### src/rtl/store_data_packer.sv
// Store-side data packer: narrows SB/SH/SW data into a 32-bit word and writes it to
// word-wide memory, using read-modify-write for sub-word stores. Optional: STORE_BYTE_ENABLE_EN.
module store_data_packer #(
    parameter int unsigned TIMEOUT = 16,
    parameter int unsigned CNT_W   = 5
) (
    input  logic        CLK,
    input  logic        Reset,
    input  logic        ReqValid,
    output logic        ReqReady,
    input  logic [1:0]  StoreSize,
    input  logic [31:0] Addr,
    input  logic [31:0] StoreData,
    output logic [31:0] MemAddr,
    output logic        MemRead,
    input  logic [31:0] MemRdata,
    input  logic        MemRdValid,
    output logic        MemWrite,
    output logic [31:0] MemWData,
    output logic        Done,
    output logic        Error,
`ifdef STORE_BYTE_ENABLE_EN
    output logic [3:0]  MemByteEn,
`endif
    output logic        ErrCause
);

    localparam logic [2:0] S_IDLE  = 3'd0;
    localparam logic [2:0] S_READ  = 3'd1;
    localparam logic [2:0] S_WAIT  = 3'd2;
    localparam logic [2:0] S_WRITE = 3'd3;
    localparam logic [2:0] S_DONE  = 3'd4;
    localparam logic [2:0] S_ERR   = 3'd5;

    localparam logic [1:0] SZ_BYTE = 2'b00;
    localparam logic [1:0] SZ_HALF = 2'b01;
    localparam logic [1:0] SZ_WORD = 2'b10;

    logic [2:0]       state;
    logic [1:0]       size_q;
    logic [1:0]       lane_q;
    logic [15:0]      data_q;
    logic [CNT_W-1:0] cnt;
    logic             cause_q;
    logic [31:0]      mem_addr_q;
    logic [31:0]      mem_wdata_q;
    logic [31:0]      merged;
    logic [CNT_W-1:0] cnt_inc;
    logic             timeout_hit;
    logic             bad_req;
`ifdef STORE_BYTE_ENABLE_EN
    logic [3:0]       be_q;
`endif

    always_comb begin
        bad_req = 1'b0;
        case (StoreSize)
            SZ_HALF: bad_req = Addr[0];
            SZ_WORD: bad_req = |Addr[1:0];
            SZ_BYTE: bad_req = 1'b0;
            default: bad_req = 1'b1;
        endcase
    end

    // Little-endian lane merge of the latched store data into the fetched word.
    always_comb begin
        merged = MemRdata;
        if (size_q == SZ_BYTE) begin
            merged[{lane_q, 3'b000} +: 8] = data_q[7:0];
        end else if (lane_q[1]) begin
            merged[31:16] = data_q;
        end else begin
            merged[15:0] = data_q;
        end
    end

    assign cnt_inc     = cnt + CNT_W'(1);
    assign timeout_hit = (cnt_inc == CNT_W'(TIMEOUT));

    always_ff @(posedge CLK or posedge Reset) begin
        if (Reset) begin
            state       <= S_IDLE;
            size_q      <= '0;
            lane_q      <= '0;
            data_q      <= '0;
            cnt         <= '0;
            cause_q     <= 1'b0;
            mem_addr_q  <= '0;
            mem_wdata_q <= '0;
`ifdef STORE_BYTE_ENABLE_EN
            be_q        <= '0;
`endif
        end else begin
            case (state)
                S_IDLE: begin
                    if (ReqValid) begin
                        mem_addr_q <= {Addr[31:2], 2'b00};
                        size_q     <= StoreSize;
                        lane_q     <= Addr[1:0];
                        data_q     <= StoreData[15:0];
                        if (bad_req) begin
                            cause_q <= 1'b0;
                            state   <= S_ERR;
                        end else if (StoreSize == SZ_WORD) begin
                            mem_wdata_q <= StoreData;
`ifdef STORE_BYTE_ENABLE_EN
                            be_q        <= 4'b1111;
`endif
                            state       <= S_WRITE;
                        end else begin
`ifdef STORE_BYTE_ENABLE_EN
                            // Byte enables let the write go straight out with lanes replicated.
                            if (StoreSize == SZ_BYTE) begin
                                mem_wdata_q <= {4{StoreData[7:0]}};
                                be_q        <= 4'b0001 << Addr[1:0];
                            end else begin
                                mem_wdata_q <= {2{StoreData[15:0]}};
                                be_q        <= Addr[1] ? 4'b1100 : 4'b0011;
                            end
                            state <= S_WRITE;
`else
                            cnt   <= '0;
                            state <= S_READ;
`endif
                        end
                    end
                end
                S_READ: begin
                    if (MemRdValid) begin
                        mem_wdata_q <= merged;
                        state       <= S_WRITE;
                    end else begin
                        state <= S_WAIT;
                    end
                end
                S_WAIT: begin
                    cnt <= cnt_inc;
                    // Read data arriving on the timeout cycle still completes the store.
                    if (MemRdValid) begin
                        mem_wdata_q <= merged;
                        state       <= S_WRITE;
                    end else if (timeout_hit) begin
                        cause_q <= 1'b1;
                        state   <= S_ERR;
                    end
                end
                S_WRITE: state <= S_DONE;
                S_DONE:  state <= S_IDLE;
                S_ERR:   state <= S_IDLE;
                default: state <= S_IDLE;
            endcase
        end
    end

    assign ReqReady = (state == S_IDLE) && !Reset;
    assign MemRead  = (state == S_READ);
    assign MemWrite = (state == S_WRITE);
    assign Done     = (state == S_DONE);
    assign Error    = (state == S_ERR);
    assign ErrCause = (state == S_ERR) && cause_q;
    assign MemAddr  = mem_addr_q;
    assign MemWData = mem_wdata_q;
`ifdef STORE_BYTE_ENABLE_EN
    assign MemByteEn = (state == S_WRITE) ? be_q : 4'b0000;
`endif

endmodule
### config.mk
export PLATFORM = ihp-sg13g2
export DESIGN_NAME = store_data_packer
export DESIGN_NICKNAME = d
export VERILOG_FILES = /design/src/rtl/store_data_packer.sv
export SDC_FILE = /design/constraint.sdc
export NUM_CORES = 1
export LEC_CHECK = 0
export BUFFER_PORTS_ARGS = -buffer_cell sg13g2_buf_2
export CELL_PAD_IN_SITES_DETAIL_PLACEMENT = 0
export CELL_PAD_IN_SITES_GLOBAL_PLACEMENT = 1
export CORE_MARGIN = 20
export CORE_UTILIZATION = 30
export CTS_CLUSTER_DIAMETER = 60
export DETAILED_ROUTE_END_ITERATION = 10
export PLACE_DENSITY_LB_ADDON = 0.1
export SETUP_SLACK_MARGIN = 0.15
export SLEW_MARGIN = 20
export SYNTH_ARGS = -nofsm -noshare
export SYNTH_HDL_FRONTEND = slang
export SYNTH_SLANG_ARGS = --single-unit
### constraint.sdc
create_clock -name CLK -period 3.18 [get_ports CLK]
set_input_delay 0.318 -clock CLK [delete_from_list [all_inputs] [get_ports CLK]]
set_output_delay 0.318 -clock CLK [all_outputs]
set_load 0.03 [all_outputs]
==> results of run 1 <==
-- worst paths after layout --
check / from / to
setup / recovery: state[1] / data_q[6]
hold / removal: Addr[13] / MemAddr[13]
setup reg to reg: state[1] / data_q[6]
hold reg to reg: cnt[3] / cnt[3]
max in group asynchronous: Reset / lane_q[0]
min in group asynchronous: Reset / MemWData[21]
-- through the flow --
stage | total power, mW | worst slack, ns | std cells | utilization (%)
after global placement | 4.93 | 1.33 | 639 | 35.4
after global routing | 6.35 | 1.23 | 661 | 38.1
after detailed placement | 4.93 | 1.28 | 639 | 35.4
after CTS | 6.08 | 1.37 | 661 | 38.1
after floorplan | 4.37 | 1.08 | 458 | -
final | 6.01 | 1.41 | 661 | 38.1
-- power by group --
group | total [mW] | switching (mW) | internal, mW
logic | 2.28 | 1.30 | 0.984
clock network | 1.13 | 0.367 | 0.758
registers | 2.60 | 0.268 | 2.33
total | 6.01 | 1.93 | 4.08
-- sequential cells by signal, summed over array words and instances (netlist names) --
name / flops
state: 3
cause_q: 1
size_q: 2
MemWData: 32
lane_q: 2
data_q: 16
MemAddr: 30
cnt: 5
-- area by class of cell --
| class | count | area (sq um) |
|---|---|---|
| Clock inverter | 5 | 27.2 |
| Tie cell | 2 | 14.5 |
| Fill cell | 1830 | 17800 |
| Clock buffer | 17 | 749 |
| Multi-Input combinational cell | 314 | 3690 |
| Timing Repair Buffer | 217 | 1890 |
| Inverter | 15 | 81.6 |
| Sequential cell | 91 | 4460 |
-- worst max-delay path: cells and delay by family (launching register included) --
kind	cells	cell delay, ns
mux	1	0.21
simple gates	2	0.37
flops	1	0.23
buf+inv	5	0.84
-- cells by family (layout without fill, tap and decap cells) --
group | Yosys count | after routing
other cells | 1 | 2
buf+inv | 51 | 254
simple gates | 129 | 129
compound gates | 101 | 101
mux | 84 | 84
flops | 91 | 91
-- synthesized netlist by cell type --
library cell	n
a21oi_2	17
and2_1	3
nand2_2	2
o21ai_1	9
nor2_2	3
nor3_2	1
a221oi_1	1
buf_16	6
a21oi_1	45
nand2_1	37
nand2b_1	3
buf_4	5
nor2b_1	19
buf_8	9
nor2_1	23
nor3_1	6
nor4_1	1
a21o_1	5
tielo	1
dfrbpq_1	91
nand4_1	1
mux2_1	84
or4_1	1
nand3b_1	1
and3_1	1
or2_1	2
nand3_1	25
buf_1	9
a22oi_1	24
buf_2	7
inv_1	15
-- metal layers --
layer	routed length [um]	GRT usage, %
Metal2	12200	16.3
Metal3	10600	11.3
Metal5	0	0
Metal4	96	0
==> flow_summary.json, run 1 <==
{
  "synth_top_area_share_pct": 49.9,
  "synth_top_cell_by_area": "dfrbpq_1",
  "netlist_instances": 457,
  "period_share_pct": 55.6,
  "synth_warnings": 1,
  "final_cell_mix": "buf_2, dfrbpq_1, mux2_1, buf_1, a21oi_1",
  "antenna_found_initial": 0,
  "start_util_pct": 31.1,
  "io_pins": 172,
  "whs_ns": 0.207,
  "min_path_type": "in -> reg",
  "cts_resized": 0,
  "yosysSeqAreaShare_pct": 49.9,
  "synth_seq_cells": 91,
  "gr-usage-all-layers_pct": 6.75,
  "cp-end-kind": "register",
  "postCtsSetupBuffers": 0,
  "power.density_mw_per_mm2": 551,
  "tap_cells": 0,
  "startpoint_type": "register",
  "dpl_cell_area_sq_mm": 0.0101,
  "row_count": 44,
  "ant_nets": 0,
  "final_nets": 760,
  "drt-initial-drc-count": 125,
  "netlist_top_cells_area": "dfrbpq_1, mux2_1, a21oi_1",
  "setup_violations": 0,
  "final_common_cell": "buf_2",
  "synth_comb_area_leader": "multiplexers",
  "totalWireLength_mm": 22.9,
  "tns_ns": 0,
  "rsz0062_at_grt": "no",
  "dieWidth_um": 213,
  "fin_crit_ns": 1.77,
  "wire_per_inst_um": 34.6,
  "drive_gt1_share_pct": 31.9,
  "stdcell_area_sq_mm": 0.0109,
  "vias_per_cell": 5.85,
  "cp_slowest_cell": "dfrbpq_1",
  "clock_path_buffers": 2,
  "cts-hold-fix-buffers": 0,
  "crit_path_cell_trace": "buf_1 -> inv_1 -> nand2_2 -> nor2_2 -> buf_2 -> buf_2 -> buf_1 -> mux2_1",
  "path_max_fanout": 8,
  "clock-sinks": 91,
  "skew_ns": 0.00394,
  "routabilityCongestion": 0.555,
  "grt_pass1_wl_mm": 32.9,
  "dieArea_sq_mm": 0.0452,
  "yosys.area_share.simple_pct": 12.3,
  "grt_pass1_vias": 4253,
  "hold_viol_final": 0,
  "worst-slew-pin-transition_ns": 0.665,
  "synth_xor_area_share_pct": 0,
  "clk_pin_slew_ns": 0.03,
  "place.port_buffers": 169,
  "htreeDepth": 4,
  "min_path_cells": 2,
  "drc": 0,
  "syn2layout_area_growth_pct": 22.2,
  "via_count": 3865,
  "core_area_sq_mm": 0.0287,
  "hpwlAfterDp_mm": 18.7,
  "drv_fanout": 1,
  "slew_violations": 0,
  "reg2reg_depth": 8,
  "vdd_drop_max_uv": 2610,
  "syn_area_sq_mm": 0.00893,
  "antenna_cells": 0,
  "crit_type": "reg -> reg",
  "yosys-mux-area-fraction_pct": 17.1,
  "crit_arrival_ns": 1.95,
  "violations": "fanout limit",
  "die_h_um": 213,
  "max_freq_ghz": 0.566,
  "grt_overflow": 0,
  "clkLatencyLatePin_ns": 0.30,
  "syn_area_per_cell_sq_um": 19.5,
  "r2r_setup_slack_ns": 1.41,
  "synth_compound_area_share_pct": 12.0,
  "leakage_nw": 1170,
  "outcome": "finished, violations left",
  "cts_tree": "built",
  "grt_max_degree": 17,
  "ys_types": 31,
  "slowest_delay_ns": 0.23,
  "relSlewSlack_pct": 73.5,
  "numCtsBuffers": 17,
  "cts-root-buf": "buf_8",
  "worstPathRequired_ns": 3.36,
  "dr.pass1.iters": 4,
  "maxCapViolations": 0
}
No activity file was read; power rests on OpenSTA's default activity.
==> run 2: changes to the inputs <==
- clock period: 3.18 -> 1.55 ns (I/O delays scaled with it)
==> flow_summary.json, run 2 (synthesis results as in run 1) <==
{
  "outcome": "finished, violations left",
  "violations": "fanout limit",
  "crit_path_cell_trace": "nor2_2 -> nand2_2 -> nor2_2 -> buf_1 -> buf_1 -> mux2_1",
  "seqCellArea_sq_mm": 0.00446,
  "clkLatencyLatePin_ns": 0.31,
  "place.port_buffers": 169,
  "die_h_um": 213,
  "gr-usage-all-layers_pct": 6.88,
  "drt-initial-drc-count": 182,
  "final_common_cell": "buf_2",
  "grt_overflow": 0,
  "dieArea_sq_mm": 0.0452,
  "vias_per_cell": 5.83,
  "tns_ns": 0,
  "fin_crit_ns": 1.29,
  "skew_ns": 0.0199,
  "leakage_nw": 1140,
  "total_power_mw": 12.6,
  "min_path_type": "in -> reg",
  "fin_cells": 703,
  "postLayoutCoreUtil_pct": 40.4,
  "path_max_fanout": 8,
  "hold_viol_final": 0,
  "clk_pin_slew_ns": 0.03,
  "slew_violations": 0,
  "setup_violations": 0,
  "path_depth": 6,
  "numCtsBuffers": 17,
  "routabilityCongestion": 0.560,
  "max_freq_ghz": 0.774,
  "cp_slowest_cell": "dfrbpq_1",
  "period_share_pct": 83.3,
  "relSlewSlack_pct": 86.3,
  "whs_ns": 0.0417,
  "io_pins": 172,
  "dr.pass1.iters": 5,
  "maxCapViolations": 0,
  "final_nets": 802,
  "grt_pass1_vias": 4471,
  "largest_reg_flops": 32,
  "tap_cells": 0,
  "dp_cells": 657,
  "worst-slew-pin-transition_ns": 0.344,
  "crit_family": "buffers and inverters",
  "grt_max_degree": 17,
  "drv_fanout": 1,
  "syn2layout_area_growth_pct": 29.7,
  "drive_gt1_share_pct": 32.6,
  "startpoint_type": "register",
  "rsz0062_at_grt": "yes",
  "cts_tree": "built",
  "dieWidth_um": 213,
  "hpwlAfterDp_mm": 19.2,
  "slowest_delay_ns": 0.25,
  "ant_nets": 0,
  "wire_per_inst_um": 33.2,
  "reg2reg_depth": 6,
  "cts-root-buf": "buf_8",
  "vdd_drop_max_uv": 11900,
  "final_cell_mix": "buf_2, dfrbpq_1, mux2_1, buf_1, a21oi_1",
  "crit_type": "reg -> reg",
  "totalWireLength_mm": 23.4,
  "antenna_cells": 0,
  "row_count": 44,
  "drc": 0,
  "path_buf_inv": 2,
  "crit_arrival_ns": 1.49,
  "worstPathRequired_ns": 1.74,
  "grt_pass1_wl_mm": 33.8,
  "nFillCells": 1809,
  "power.density_mw_per_mm2": 1090,
  "multi_input_area_sq_mm": 0.00370,
  "antenna_found_initial": 0,
  "clock_path_buffers": 2,
  "cp-end-kind": "register",
  "core_area_sq_mm": 0.0287,
  "via_count": 4099,
  "clock-sinks": 91,
  "start_util_pct": 31.1,
  "min_path_cells": 2,
  "htreeDepth": 4
}
==> run 2: worst paths after layout <==
| kind | from | to | slack [ns] |
|---|---|---|---|
| min in group asynchronous | Reset | lane_q[1] | 0.19 |
| max in group asynchronous | Reset | MemAddr[28] | 0.93 |
| worst min-delay path | Addr[6] | MemAddr[6] | 0.04 |
| worst max register to register | state[0] | MemAddr[20] | 0.26 |
| worst max-delay path | state[0] | MemAddr[20] | 0.26 |
| worst min register to register | cnt[3] | cnt[3] | 0.29 |
==> run 2: repair_timing <==
item,CTS,global route
resized for setup,1,4
setup buffers,0,0
endpoints found under the setup margin,1,10
hold buffers,0,24
endpoints found under the hold margin,0,24
==> run 2: final cells by class <==
type	instances	share of cell area (%)
Sequential cell	91	38.5
Timing Repair Buffer	259	22.0
Clock buffer	17	6.47
Inverter	15	0.721
Clock inverter	5	0.235
Multi-Input combinational cell	314	32.0
Tie cell	2	0.125
==> run 2: per-layer routing <==
layer   track usage [%]  routed length [um]
Metal5                0                   7
Metal2             16.7               12600
Metal3             11.4               10500
Metal4                0                 255
==> run 2: through the flow <==
stage	instance area, sq um	setup WS [ns]
6_report	11600	0.258
5_1_grt	11600	0.149
4_1_cts	11200	0.156
3_5_place_dp	10400	0.194
3_3_place_gp	10400	0.208
2_1_floorplan	8940	0.393
==> run 2: power breakdown <==
part / internal, mW / switching (mW)
registers: 4.79 / 0.556
clock network: 1.55 / 0.735
logic: 2.25 / 2.69
==> run 3: changes to the inputs <==
- ABC_AREA: not set -> 1
- clock period: 1.55 -> 1 ns (I/O delays scaled with it)
==> flow_summary.json, run 3 <==
{
  "synth_top_cell_by_area": "dfrbpq_1",
  "antenna_found_initial": 0,
  "grt_max_degree": 17,
  "reg2reg_depth": 7,
  "dieWidth_um": 214,
  "synth_top_area_share_pct": 49.0,
  "metal4_length_um": 470,
  "clock-sinks": 91,
  "cp_slowest_cell": "dfrbpq_2",
  "maxCapViolations": 0,
  "r2r-end": "MemAddr[13]",
  "drt-initial-drc-count": 254,
  "synth_seq_cells": 91,
  "min_path_type": "in -> reg",
  "cts_tree": "built",
  "r2r_setup_slack_ns": -0.10,
  "period_share_pct": 110,
  "min_from": "Addr[1]",
  "final_common_cell": "buf_2",
  "die_h_um": 214,
  "cts-root-buf": "buf_8",
  "via_count": 5030,
  "hpwlAfterDp_mm": 20.5,
  "grt_pass1_wl_mm": 38.0,
  "wire_per_inst_um": 27.4,
  "wl_metal2_mm": 14.1,
  "setup_violations": 92,
  "cp-end-kind": "register",
  "dr_wl_metal3_mm": 11.8,
  "seqCellArea_sq_mm": 0.00447,
  "drc": 0,
  "slowest_delay_ns": 0.21,
  "synth.top_cells.by_count": "nand2_1, dfrbpq_1, nand3_1",
  "syn2layout_area_growth_pct": 61.1,
  "startpoint_type": "register",
  "final_nets": 1063,
  "drv_fanout": 1,
  "leakage_nw": 1070,
  "crit_type": "reg -> reg",
  "whs_endpoint": "lane_q[1]",
  "timing.rr.start": "state[2]",
  "routabilityCongestion": 0.569,
  "worst-slew-pin-transition_ns": 0.216,
  "crit_path_cell_trace": "nor2_2 -> nand2_2 -> buf_8 -> nor2_2 -> buf_8 -> buf_16 -> mux2_1",
  "crit_arrival_ns": 1.28,
  "skew_ns": 0.00411,
  "tap_cells": 0,
  "grt_pass1_vias": 5488,
  "gr-usage-all-layers_pct": 7.50,
  "vdd_drop_max_uv": 44100,
  "rsz0062_at_grt": "yes",
  "dieArea_sq_mm": 0.0459,
  "netlist_instances": 616,
  "io_pins": 172,
  "path_max_fanout": 8,
  "clock_path_buffers": 2,
  "antenna_cells": 0,
  "clk_pin_slew_ns": 0.03,
  "clkLatencyLatePin_ns": 0.30,
  "worstPathRequired_ns": 1.18,
  "largest_reg_flops": 32,
  "tns_ns": -5.96,
  "row_count": 45,
  "totalWireLength_mm": 26.4,
  "synth_warnings": 1,
  "drive_gt1_share_pct": 38.6,
  "violations": "fanout limit, setup timing",
  "vias_per_cell": 5.22,
  "htreeDepth": 4,
  "ys.flop_type": "dfrbpq_1",
  "netlist_top_cells_area": "dfrbpq_1, nand2_1, mux2_1",
  "relSlewSlack_pct": 91.4,
  "grt_overflow": 0,
  "core_area_sq_mm": 0.0296,
  "hold_viol_final": 0,
  "syn_area_per_cell_sq_um": 14.8,
  "ant_nets": 0,
  "yosysMostFrequentCell": "nand2_1",
  "min_path_cells": 4,
  "outcome": "finished, violations left",
  "dr.pass1.iters": 4,
  "max_freq_ghz": 0.907,
  "setup_ws_ns": -0.102,
  "ys_types": 24,
  "final_cell_mix": "buf_2, nand2_1, dfrbpq_1, buf_1, nand3_1",
  "whs_ns": 0.0488,
  "nFillCells": 1714,
  "power.density_mw_per_mm2": 1620,
  "numCtsBuffers": 17,
  "multi_input_area_sq_mm": 0.00428,
  "fin_crit_ns": 1.10,
  "start_util_pct": 30.8,
  "place.port_buffers": 169,
  "yosysSeqAreaShare_pct": 49.0,
  "slew_violations": 0,
  "syn_area_sq_mm": 0.00910
}
run 3: cell types whose count changed after synthesis, sizes merged, moves of 13 or more:
cell,previous run,this run
nand2,39,167
nor3,7,25
nor2,26,60
nor2b,19,6
a21oi,62,45
mux2,84,31
o21ai,9,26
inv,15,46
a22oi,24,0
nand3,25,53
nand2b,3,26
run 3: cell families (layout without fill, tap and decap cells):
family | count (synthesis) | count (layout) | synth area share, %
mux | 31 | 31 | 6.18
xor+xnor | 1 | 1 | 0.159
other cells | 1 | 2 | 0.0797
compound gates | 71 | 71 | 7.08
flops | 91 | 91 | 49.0
buf+inv | 81 | 428 | 7.37
simple gates | 340 | 340 | 30.2
run 3: metal layers:
layer   up-vias  track usage (%)  share of wire, %
Metal1     2758                -                 -
Metal2     2200             18.1                53
Metal3       72             12.4                45
Metal4        0            0.136               1.8
Metal5        -                0                 0
run 3: what timing repair did:
| action | CTS | global route |
|---|---|---|
| hold buffers | 46 | 1 |
| resized for setup | 48 | 108 |
| setup buffers | 14 | 23 |
| hold endpoints to repair | 46 | 1 |
| endpoints found under the setup margin | 97 | 97 |
| pin swaps | 10 | 22 |
run 3: worst max path at each step:
stage | start | end | cells past startpoint
final | state[2] | MemAddr[13] | 7
after global routing | state[2] | MemWData[4] | 11
after CTS | state[2] | MemAddr[7] | 7
after detailed placement | state[1] | MemWData[26] | 8
after global placement | state[0] | MemWData[16] | 8
after floorplan | state[0] | MemWData[11] | 10
run 3: final cells by class:
class	instances	share of cell area, %
Timing Repair Buffer	360	32.7
Clock buffer	17	5.11
Multi-Input combinational cell	443	29.2
Clock inverter	5	0.186
Sequential cell	91	30.5
Tie cell	2	0.0990
Inverter	46	2.19
run 3: stage by stage:
step / instance area (sq um) / power [mW] / cells / utilization, % / setup slack (ns)
6_report: 14700 / 23.7 / 964 / 49.6 / -0.102
5_1_grt: 14700 / 25.0 / 964 / 49.6 / -0.180
4_1_cts: 13500 / 21.7 / 940 / 45.6 / -0.104
3_5_place_dp: 11600 / 17.4 / 858 / 39.2 / -0.112
3_3_place_gp: 11600 / 17.3 / 858 / 39.2 / -0.0748
2_1_floorplan: 9460 / 14.0 / 617 / - / -0.0217
run 3: where the power goes:
| group | switching, mW | total [mW] | internal [mW] |
|---|---|---|---|
| sequential | 0.809 | 8.27 | 7.47 |
| combinational | 5.80 | 11.8 | 6.03 |
| clock | 1.16 | 3.57 | 2.41 |
run 3: critical path: cells and delay by family (launching register included):
family / cells / cell delay [ns]
buffers and inverters: 3 / 0.33
flip-flops: 1 / 0.21
multiplexers: 1 / 0.15
AND/OR/NAND/NOR: 3 / 0.29
